$ cat src/rtl/demux_pkg.sv
// Shared constants and types for the 1-to-N stream demultiplexer.
// Default widths and the statistics counter width live here so that the
// top level and any wrapper agree on them.
package demux_pkg;

    localparam int DEF_DATA_W = 8;
    localparam int DEF_NUM_CH = 4;
    localparam int DEF_SEL_W  = $clog2(DEF_NUM_CH);
    localparam int CNT_W      = 16;

    // Channel index at the default channel count
    typedef logic [DEF_SEL_W-1:0] ch_idx_t;

    // Saturating increment for the transfer counter; sticks at all-ones
    function automatic logic [CNT_W-1:0] sat_inc(input logic [CNT_W-1:0] v);
        return (v == '1) ? v : v + 1'b1;
    endfunction

endpackage

$ cat src/rtl/demux_ch_slot.sv
// One-entry registered holding slot for a single output channel.
// A fill wins over a drain, which lets a slot take a new word in the same
// cycle its consumer takes the old one (one word per cycle, no bubble).
// Data is not cleared on drain, only on reset.
module demux_ch_slot #(
    parameter int DATA_W = 8
) (
    input  logic              clk,
    input  logic              rst,
    input  logic              fill,
    input  logic [DATA_W-1:0] fill_data,
    input  logic              out_ready,
    output logic              out_valid,
    output logic [DATA_W-1:0] out_data
);

    // Slot state: fill has priority, then drain, otherwise hold
    always_ff @(posedge clk or posedge rst) begin
        if (rst) begin
            out_valid <= 1'b0;
            out_data  <= '0;
        end else if (fill) begin
            out_valid <= 1'b1;
            out_data  <= fill_data;
        end else if (out_ready) begin
            out_valid <= 1'b0;
        end
    end

endmodule

$ cat src/rtl/demux_1xn_stream.sv
// 1-to-NUM_CH streaming demultiplexer with valid/ready on every side.
// Each channel owns a one-entry slot, so a stalled consumer only blocks
// words addressed to it. Selects beyond the last channel are swallowed
// and flagged by a one-cycle err_sel pulse.
// Optional build macro: DEMUX_STATS_EN adds a saturating 16-bit xfer_cnt
// of accepted in-range words.
module demux_1xn_stream
    import demux_pkg::*;
#(
    parameter int  DATA_W = DEF_DATA_W,
    parameter int  NUM_CH = DEF_NUM_CH,
    localparam int SEL_W  = $clog2(NUM_CH)
) (
    input  logic                     clk,
    input  logic                     rst,
    input  logic                     in_valid,
    output logic                     in_ready,
    input  logic [DATA_W-1:0]        in_data,
    input  logic [SEL_W-1:0]         in_sel,
    output logic [NUM_CH-1:0]        out_valid,
    input  logic [NUM_CH-1:0]        out_ready,
    output logic [NUM_CH*DATA_W-1:0] out_data,
    output logic                     err_sel
`ifdef DEMUX_STATS_EN
    ,
    output logic [CNT_W-1:0]         xfer_cnt
`endif
);

    // NUM_CH always fits in SEL_W+1 bits, even for a power of two
    localparam logic [SEL_W:0] NUM_CH_L = NUM_CH[SEL_W:0];

    logic                           sel_ok;
    logic                           xfer;
    logic [NUM_CH-1:0]              fill;
    logic [NUM_CH-1:0][DATA_W-1:0]  slot_data;

    assign sel_ok   = ({1'b0, in_sel} < NUM_CH_L);
    assign xfer     = in_valid && in_ready;
    assign out_data = slot_data;

    // Ready follows the addressed slot; out-of-range words are always taken
    always_comb begin
        in_ready = 1'b1;
        for (int i = 0; i < NUM_CH; i++) begin
            if (in_sel == SEL_W'(i))
                in_ready = !out_valid[i] || out_ready[i];
        end
    end

    genvar g;
    generate
        for (g = 0; g < NUM_CH; g++) begin : g_ch
            assign fill[g] = xfer && (in_sel == SEL_W'(g));

            demux_ch_slot #(
                .DATA_W (DATA_W)
            ) u_slot (
                .clk       (clk),
                .rst       (rst),
                .fill      (fill[g]),
                .fill_data (in_data),
                .out_ready (out_ready[g]),
                .out_valid (out_valid[g]),
                .out_data  (slot_data[g])
            );
        end
    endgenerate

    // Dropped-word flag: one pulse per swallowed word, the cycle after
    always_ff @(posedge clk or posedge rst) begin
        if (rst)
            err_sel <= 1'b0;
        else
            err_sel <= in_valid && !sel_ok;
    end

`ifdef DEMUX_STATS_EN
    // Count accepted words that landed in a slot; drops are excluded
    always_ff @(posedge clk or posedge rst) begin
        if (rst)
            xfer_cnt <= '0;
        else if (xfer && sel_ok)
            xfer_cnt <= sat_inc(xfer_cnt);
    end
`endif

endmodule

$ cat config.mk
export PLATFORM = ihp-sg13g2
export DESIGN_NAME = demux_1xn_stream
export DESIGN_NICKNAME = d
export VERILOG_FILES = /design/src/rtl/demux_pkg.sv /design/src/rtl/demux_ch_slot.sv /design/src/rtl/demux_1xn_stream.sv
export SDC_FILE = /design/constraint.sdc
export NUM_CORES = 1
export LEC_CHECK = 0
export BUFFER_PORTS_ARGS = -buffer_cell sg13g2_buf_4
export CORE_ASPECT_RATIO = 1.5
export CORE_MARGIN = 22
export CORE_UTILIZATION = 37
export CTS_CLUSTER_DIAMETER = 150
export DETAILED_ROUTE_END_ITERATION = 8
export GPL_TIMING_DRIVEN = 0
export HOLD_SLACK_MARGIN = 0.05
export PLACE_DENSITY = 0.67
export SLEW_MARGIN = 25
export SYNTH_ARGS = -nofsm -noshare
export SYNTH_HDL_FRONTEND = slang
export SYNTH_SLANG_ARGS = --single-unit
$ cat constraint.sdc
create_clock -name clk -period 2.49 [get_ports clk]
set_clock_uncertainty 0.15 [all_clocks]
set_input_delay 0.249 -clock clk [delete_from_list [all_inputs] [get_ports clk]]
set_output_delay 0.249 -clock clk [all_outputs]
set_load 0.02 [all_outputs]
==> out/results.ini, run 1 <==
[outcome]
status=finished, final reports clean

[clock_tree]
hold_buffers=0
clkTransAtPathRegs_ns=0.04
root_buffer=buf_4
clk_path_buf_depth=2
cts_setup_buffers=0
clock-sinks=36
worstSkewPairLatency_ns=0.21
cts_tree=built
cts_resized=0
cts_made_buffers=9
htree_levels=3

[synthesis]
synth-seq-cells=36
synth_cells=95
ys_warn_count=1
ys_top_cells_by_area=dfrbpq_1 67%, mux2_1 22%, nor4_2 1.6%, mux4_1 1.4%, buf_1 1.4%
syn-cell-area_mm2=0.002640
syn_nets=112
synth_top_area_share_pct=66.80
synth_cell_types=17
ys_seq_area_share_pct=66.80
avgSynthCellArea_um2=27.79
yosysTopAreaCell=dfrbpq_1

[power]
power_mw=1.543
vdd_drop_max_mv=3.556
static-leakage-power_nw=243.0
powerDensity_mw_per_mm2=426.3

[global_routing]
grt_max_degree=9
grt_pass1_vias=1084
grt-ovfl-total=0
antenna_found_initial=0
grt_pass1_wl_mm=8.150
grt_usage_pct=4.805

[cells_and_area]
fin_util_pct=51.67
design_area_mm2=0.003620
multiInputGateArea_um2=792.9
layout_commonest_cell=buf_4
stdcell_count=169
diodes=0
fin_nets=184
drive_above_1_share_pct=40.83
final_cell_mix=62 x buf_4, 36 x dfrbpq_1, 32 x mux2_1
area_growth_pct=37.11
seqCellArea_mm2=0.001764
fillerInstances=372

[detailed_routing]
drtIter0Drc=48
drc=0
ant_nets=0
vias_per_cell=5.710
routedWlPerCell_um=32.45
wirelength_metal2_mm=2.806
wl_metal4_um=94
wl_metal3_mm=2.583
dr.pass1.iters=4
highest_layer=Metal4
wl_mm=5.484
vias=965

[timing]
rsz0062_at_grt=no
fin_tns_setup_ns=0
finalHoldViolCount=0
drv_fanout=0
final_max_slew_viol_count=0
final.min_clock_period_ns=1.202
relSlewSlack_pct=89.88
layout_setup_ws_ns=1.288
min_period_over_period_pct=48.26
hold_slack_ns=0.07267
worst_pin_slew_ns=0.2538
finalSetupViolCount=0
max_freq_mhz=832.1

[floorplan]
initial_core_util_pct=37.68
core_area_mm2=0.007005
io_pins=55
fp.dieH_um=147.5
n_tap_cell=0
die_x_um=113.0
dieArea_mm2=0.01666
rows=27

[run]
maxCapViolCount=0

[setup_path]
crit_arrival_ns=0.80
crit_type=reg2out
worstPathMaxFanout=3
startpoint_type=flip-flop
required_ns=2.09
endpoint_kind=output pin
rrSetupSlack_ns=1.29

[place]
placedCellCount=156
dp_slack_ns=1.125
placed_area_mm2=0.003467
gp_congestion=0.5379
dp_hpwl_mm=4.405
port_buffers=53

[worst_hold_path]
hp-class=in2reg

==> Yosys cell counts, drive strengths merged <==
library cell and count:
dfrbpq 36, mux2 32, buf 7, nand2b 4
inv 3, and4 2, nor2b 2, nor4 2
o21ai 2, or2 2, mux4 1, nand2 1
tielo 1
==> state kept, by name (all words and copies together), names as in the netlist <==
| register | flops |
|---|---|
| g_ch.u_slot.out_data | 32 |
| g_ch.u_slot.out_valid | 4 |
==> cell families (layout without fill, tap and decap cells) <==
logic type,after synthesis,count (layout),synth area share (%)
flops,36,36,66.80
mux,33,33,23.44
simple gates,13,13,5.911
buf+inv,10,84,2.887
compound gates,2,2,0.6873
other cells,1,1,0.2749
==> area by class of cell <==
class,instances,share of cell area (%)
timing repair buffer,61,22.86
clock buffer,9,3.609
inverter,3,0.6015
sequential,36,48.72
multi-input combinational,48,21.90
clock inverter,4,0.6015
tie,1,0.2005
buffer,7,1.504
==> power breakdown <==
part           switching [mW]  internal (mW)  total [mW]
logic                   0.138          0.179       0.317
clock network           0.134          0.137       0.271
registers              0.0397          0.915       0.955
==> worst max-delay path: stages (launching register included) <==
cell and delay [ns]:
dfrbpq_1 0.19, nand2b_1 0.10, mux4_1 0.21, buf_4 0.09
==> layer usage <==
metal | vias up | global-route usage, %
Metal3 | 8 | 7.540
Metal2 | 450 | 12.16
Metal1 | 507 | -
Metal4 | 0 | 0.05779
Metal5 | - | 0
==> worst paths after layout <==
kind | depth (start not counted) | startpoint | endpoint
setup reg to reg | 4 | g_ch[2].u_slot.out_valid$_DFFE_PP0P_ | g_ch[2].u_slot.out_data[6]$_DFFE_PP0P_
hold / removal | 2 | in_sel[1] | g_ch[1].u_slot.out_valid$_DFFE_PP0P_
max in group asynchronous | 4 | rst | g_ch[1].u_slot.out_valid$_DFFE_PP0P_
min in group asynchronous | 4 | rst | g_ch[0].u_slot.out_data[6]$_DFFE_PP0P_
setup / recovery | 3 | g_ch[3].u_slot.out_valid$_DFFE_PP0P_ | in_ready
hold reg to reg | 1 | g_ch[2].u_slot.out_data[7]$_DFFE_PP0P_ | g_ch[2].u_slot.out_data[7]$_DFFE_PP0P_
(Power assumes the default switching activity.)
==> run 2, diff against run 1 <==
==> constraint.sdc (replaced) <==
create_clock -name clk -period 1.2 [get_ports clk]
set_clock_uncertainty 0.15 [all_clocks]
set_input_delay 0.12 -clock clk [delete_from_list [all_inputs] [get_ports clk]]
set_output_delay 0.12 -clock clk [all_outputs]
set_load 0.02 [all_outputs]
==> run 2 against run 1 <==
Compared with the run above:
- hold slack got worse by 0.023 ns
- non-clock buffer count rose by 13
- via count rose by 4.6%
- global-route usage rose by 0.19 points
- die area did not move
- critical endpoint is now g_ch[3].u_slot.out_valid$_DFFE_PP0P_
==> out/results.ini, run 2 (synthesis results as in run 1) <==
[setup_path]
cp_common_cell=dlygate4sd3_1
path_cells=buf_4 -> inv_4 -> dlygate4sd3_1 -> o21ai_1 -> dlygate4sd3_1
cp_slowest_cell=dlygate4sd3_1
cp_top_family=buffers and inverters
crit_arrival_ns=1.15  ; +0.35 ns
crit_type=in2reg
startpoint_type=primary input
cp_slowest_stage_delay_ns=0.41  ; +0.20 ns
endpoint_kind=flip-flop
crit_buf_inv=4  ; +3
required_ns=1.15  ; -0.94 ns
worstPathMaxFanout=5  ; +2

[detailed_routing]
routedWlPerCell_um=31.31  ; -3.5%
wl_mm=5.698  ; +3.9%
ant_nets=0  ; unchanged
drc=0  ; unchanged
dr.pass1.iters=4  ; unchanged
wirelength_metal2_mm=3.020  ; +7.6%
wl_metal4_um=36  ; -62%
vias_per_cell=5.544  ; -2.9%
drtIter0Drc=58  ; +21%
wl_metal3_mm=2.640  ; +2.2%
vias=1009  ; +4.6%

[floorplan]
dieArea_mm2=0.01666  ; unchanged
core_area_mm2=0.007005  ; unchanged
initial_core_util_pct=37.68  ; unchanged
fp.dieH_um=147.5  ; unchanged
io_pins=55  ; unchanged
rows=27  ; unchanged
n_tap_cell=0  ; unchanged
die_x_um=113.0  ; unchanged

[run]
maxCapViolCount=0  ; unchanged

[global_routing]
grt_usage_pct=4.993  ; +0.19 points
grt-ovfl-total=0  ; unchanged
grt_max_degree=9  ; unchanged
antenna_found_initial=0  ; unchanged
grt_pass1_wl_mm=8.568  ; +5.1%
grt_pass1_vias=1157  ; +6.7%

[place]
gp_congestion=0.5379  ; unchanged
port_buffers=53  ; unchanged
dp_hpwl_mm=4.405  ; unchanged
placedCellCount=156  ; unchanged
placed_area_mm2=0.003467  ; unchanged

[cells_and_area]
drive_above_1_share_pct=39.01  ; -1.8 points
stdcell_count=182  ; +7.7%
fin_nets=197  ; +7.1%
design_area_mm2=0.003836  ; +6.0%
largest_reg_flops=32  ; unchanged
fin_util_pct=54.75  ; +3.1 points
fillerInstances=360  ; -3.2%
regMostFlops=g_ch.u_slot.out_data
area_growth_pct=45.29
layout_commonest_cell=buf_4
final_cell_mix=62 x buf_4, 36 x dfrbpq_1, 32 x mux2_1
top_regs=g_ch.u_slot.out_data: 32 flops, g_ch.u_slot.out_valid: 4 flops
diodes=0  ; unchanged

[clock_tree]
clkTransAtPathRegs_ns=0.04  ; about the same
clock-sinks=36  ; unchanged
htree_levels=3  ; unchanged
cts_tree=built
root_buffer=buf_4
clk_path_buf_depth=2  ; unchanged
cts_made_buffers=9  ; unchanged
cts_setup_buffers=0  ; unchanged
worstSkewPairLatency_ns=0.22  ; about the same
hold_buffers=13  ; +13

[timing]
final.min_clock_period_ns=1.198
rsz0062_at_grt=no
max_freq_mhz=835.1
finalHoldViolCount=0  ; unchanged
worst_pin_slew_ns=0.2336  ; -0.02023 ns
min_period_over_period_pct=99.79
hold_slack_ns=0.05004  ; -0.02262 ns
finalSetupViolCount=0  ; unchanged
drv_fanout=0  ; unchanged
relSlewSlack_pct=90.68  ; +0.81 points
final_max_slew_viol_count=0  ; unchanged

[worst_hold_path]
hp-class=in2reg

[power]
power_mw=3.236  ; +110%
static-leakage-power_nw=233.7  ; -3.8%
p_comb_share_pct=21.3  ; +0.7 points
vdd_drop_max_mv=7.414  ; +110%
switching_share_pct=20.27  ; +0.096 points
clkPwrFrac_pct=17.5  ; about the same
powerDensity_mw_per_mm2=843.7  ; +98%
seq_power_share_pct=61.2  ; -0.7 points
switching_power_mw=0.6559  ; +110%
p_int_mw=2.580  ; +110%

[outcome]
status=finished, final reports clean

[run 2: changes by cell type in the layout (fill, tap and decap cells not counted), sizes merged]
cell         delta
dlygate4sd3    +13
[run 2: power groups by stage]
stage               combinational [mW]  sequential (mW)  clock, mW
global placement                 0.658             1.99          0
global route                     0.729             2.00      0.621
finish                           0.689             1.98      0.565
detailed placement               0.668             2.00          0
floorplan                        0.174             2.10          0
CTS                              0.700             1.98      0.576
[run 2: final timing paths]
path / startpoint / to / slack, ns / cells after the start
min in group asynchronous: rst / g_ch[0].u_slot.out_data[6]$_DFFE_PP0P_ / 0.22 / 4
max in group asynchronous: rst / g_ch[1].u_slot.out_valid$_DFFE_PP0P_ / 0.53 / 4
max: in_sel[1] / g_ch[3].u_slot.out_valid$_DFFE_PP0P_ / 0.002 / 5
min: in_sel[0] / g_ch[0].u_slot.out_data[2]$_DFFE_PP0P_ / 0.05 / 3
min reg2reg: g_ch[2].u_slot.out_data[7]$_DFFE_PP0P_ / g_ch[2].u_slot.out_data[7]$_DFFE_PP0P_ / 0.17 / 1
max reg2reg: g_ch[2].u_slot.out_valid$_DFFE_PP0P_ / g_ch[2].u_slot.out_data[6]$_DFFE_PP0P_ / 0.08 / 4
[run 2: stage by stage]
step | TNS (ns) | setup WS, ns
6_report | 0 | 0.002469
5_1_grt | 0 | 0.002949
4_1_cts | 0 | 0.05734
3_5_place_dp | -0.2812 | -0.03585
3_3_place_gp | -8.045 | -0.1593
2_1_floorplan | 0 | 0.09688
[run 2: cell type report]
type                       count  area, µm²  share of cell area, %
timing repair buffer          74       1043                  27.20
clock buffer                   9      130.6                  3.406
buffer                         7      54.43                  1.419
clock inverter                 4      21.77                 0.5676
inverter                       3      21.77                 0.5676
tie                            1      7.258                 0.1892
sequential                    36       1764                  45.98
multi-input combinational     48      792.9                  20.67
[run 2: timing repair]
| item | CTS | global route |
|---|---|---|
| hold endpoints to repair | 36 | 1 |
| resized for setup | 2 | 0 |
| endpoints found under the setup margin | 14 | 0 |
[run 2: worst register-to-register path, stage by stage, from the launching register on]
cell	delay (ns)
dfrbpq_1	0.19
nor2b_1	0.10
nor4_2	0.17
buf_2	0.21
mux2_1	0.19
[run 2: layer usage]
layer   up-vias  share of wire, %  track usage [%]
Metal1      531                 -                -
Metal2      470                53            12.74
Metal3        8                46            7.760
Metal4        0              0.63          0.05779
Metal5        -                 0                0
==> run 3, diff against run 2 <==
--- a/config.mk
+++ b/config.mk
@@ -6,7 +6,6 @@
 export NUM_CORES = 1
 export LEC_CHECK = 0
 export BUFFER_PORTS_ARGS = -buffer_cell sg13g2_buf_4
-export CORE_ASPECT_RATIO = 1.5
 export CORE_MARGIN = 22
 export CORE_UTILIZATION = 37
 export CTS_CLUSTER_DIAMETER = 150
==> run 3 against run 2 <==
Compared with the run above:
- hold slack about the same
- fmax increased by 2.3%
- clock-buffer cell count unchanged
- largest cell class unchanged
==> out/results.ini, run 3 (synthesis results as in run 1) <==
[global_routing]
grt-ovfl-total=0  ; unchanged
antenna_found_initial=0  ; unchanged
grt_pass1_wl_mm=8.676  ; +1.3%
grt_pass1_vias=1130  ; -2.3%
grt_max_degree=9  ; unchanged
grt_usage_pct=5.133  ; +0.14 points

[setup_path]
required_ns=1.16  ; about the same
cp_common_cell=dlygate4sd3_1
cp_top_family=buffers and inverters
cp_slowest_stage_delay_ns=0.40  ; about the same
cp_slowest_cell=dlygate4sd3_1
crit_arrival_ns=1.13  ; -0.02 ns
startpoint_type=primary input
worstPathMaxFanout=5  ; unchanged
endpoint_kind=flip-flop
path_cells=buf_4 -> inv_4 -> dlygate4sd3_1 -> o21ai_1 -> dlygate4sd3_1
crit_type=in2reg
crit_buf_inv=4  ; unchanged
rrSetupSlack_ns=0.08  ; about the same
r2r-start=g_ch[2].u_slot.out_valid$_DFFE_PP0P_
r2r_cells=4  ; unchanged
r2r_end=g_ch[2].u_slot.out_data[3]$_DFFE_PP0P_

[power]
powerDensity_mw_per_mm2=839.9  ; -0.45%
static-leakage-power_nw=228.5  ; -2.2%
vdd_drop_max_mv=3.589  ; -52%

[cells_and_area]
diodes=0  ; unchanged
design_area_mm2=0.003848  ; +0.33%
top_regs=g_ch.u_slot.out_data: 32 flops, g_ch.u_slot.out_valid: 4 flops
fin_util_pct=55.09  ; +0.34 points
stdcell_count=183  ; +0.55%
largest_reg_flops=32  ; unchanged
area_growth_pct=45.77
final_cell_mix=63 x buf_4, 36 x dfrbpq_1, 32 x mux2_1
regMostFlops=g_ch.u_slot.out_data
fin_nets=198  ; +0.51%
drive_above_1_share_pct=38.80  ; -0.21 points
layout_commonest_cell=buf_4

[clock_tree]
cts_tree=built
cts_made_buffers=9  ; unchanged
cts_setup_buffers=0  ; unchanged
hold_buffers=13  ; unchanged
htree_levels=3  ; unchanged
clock-sinks=36  ; unchanged
clkTransAtPathRegs_ns=0.04  ; about the same
worstSkewPairLatency_ns=0.22  ; about the same
root_buffer=buf_4
clk_path_buf_depth=2  ; unchanged

[floorplan]
io_pins=55  ; unchanged
dieArea_mm2=0.01650  ; -0.92%
fp.dieH_um=128.5  ; -13%
n_tap_cell=0  ; unchanged
initial_core_util_pct=37.79  ; +0.11 points
core_area_mm2=0.006985  ; -0.28%
rows=22  ; -19%
die_x_um=128.5  ; +14%

[detailed_routing]
drc=0  ; unchanged
ant_nets=0  ; unchanged
vias=980  ; -2.9%
wl_metal4_um=34  ; -5.6%
dr.pass1.iters=2  ; -2
routedWlPerCell_um=31.49  ; +0.59%
vias_per_cell=5.355  ; -3.4%
drtIter0Drc=36  ; -38%
wl_mm=5.763  ; +1.1%
wirelength_metal2_mm=3.188  ; +5.6%
wl_metal3_mm=2.541  ; -3.8%

[place]
placedCellCount=157  ; +0.64%
gp_congestion=0.5386  ; +0.13%
placed_area_mm2=0.003475  ; +0.21%
port_buffers=53  ; unchanged
dp_hpwl_mm=4.465  ; +1.4%

[worst_hold_path]
holdCritStartpoint=in_sel[0]
hold_end=g_ch[2].u_slot.out_data[5]$_DFFE_PP0P_
hp-class=in2reg
whs_path_depth=3  ; unchanged

[timing]
relSlewSlack_pct=90.16  ; -0.52 points
fin_tns_setup_ns=0  ; unchanged
final_max_slew_viol_count=0  ; unchanged
finalHoldViolCount=0  ; unchanged
hold_slack_ns=0.05012  ; +0.00007440 ns
final.min_clock_period_ns=1.171  ; -0.02668 ns
worst_pin_slew_ns=0.2467  ; +0.01313 ns
rsz0062_at_grt=no
max_freq_mhz=854.1  ; +2.3%
finalSetupViolCount=0  ; unchanged
min_period_over_period_pct=97.57  ; -2.2 points
drv_fanout=0  ; unchanged

[run]
maxCapViolCount=0  ; unchanged

[outcome]
status=finished, final reports clean

==> run 3: cell types whose count changed in the layout (fill, tap and decap cells not counted), sizes merged <==
cell	before	now
buf	77	78
==> run 3: where the power goes <==
part / switching [mW] / internal (mW)
clock: 0.277 / 0.284
sequential: 0.0875 / 1.90
combinational: 0.286 / 0.397
total: 0.651 / 2.58
==> run 3: worst max-delay path by stage <==
stage,from,to,slack (ns),cells after the start
2_1_floorplan,rst,g_ch[0].u_slot.out_data[0]$_DFFE_PP0P_,0.1,1
3_3_place_gp,rst,g_ch[0].u_slot.out_data[0]$_DFFE_PP0P_,-0.17,2
3_5_place_dp,in_valid,g_ch[0].u_slot.out_data[3]$_DFFE_PP0P_,-0.08,5
4_1_cts,g_ch[0].u_slot.out_valid$_DFFE_PP0P_,g_ch[0].u_slot.out_data[3]$_DFFE_PP0P_,0.03,4
5_1_grt,g_ch[2].u_slot.out_valid$_DFFE_PP0P_,g_ch[2].u_slot.out_data[3]$_DFFE_PP0P_,0.005,4
6_report,in_sel[1],g_ch[3].u_slot.out_valid$_DFFE_PP0P_,0.03,5
==> run 3: per-stage QoR <==
stage / total power [mW] / setup slack [ns]
floorplan: 2.278 / 0.09688
global placement: 2.653 / -0.1735
detailed placement: 2.673 / -0.08077
CTS: 3.273 / 0.03491
global route: 3.357 / 0.005435
finish: 3.232 / 0.02915
==> run 3: layout make-up <==
cell class              count  area [µm²]
flip-flops and latches     36        1764
plain buffers               7       54.43
inverters                   3       21.77
fillers                   366        3137
repair buffers             75        1056
clock inverters             4       21.77
multi-input cells          48       792.9
clock buffers               9       130.6
tie cells                   1       7.258
==> run 3: metal layers <==
layer   vias to the layer above  part of all wire (%)  global-route usage (%)
Metal1                      533                     -                       -
Metal2                      443                    55                   13.25
Metal3                        4                    44                   7.962
Metal4                        0                  0.59                       0
Metal5                        -                     0                       0
==> run 3: worst min-delay path, stage by stage <==
cell and delay [ns]:
buf_4 0.09, nor4_2 0.06, mux2_1 0.09
==> run 3: what timing repair did <==
item	4_1_cts	5_1_grt
endpoints found under the hold margin	36	2
resized for setup	2	1
endpoints found under the setup margin	14	3
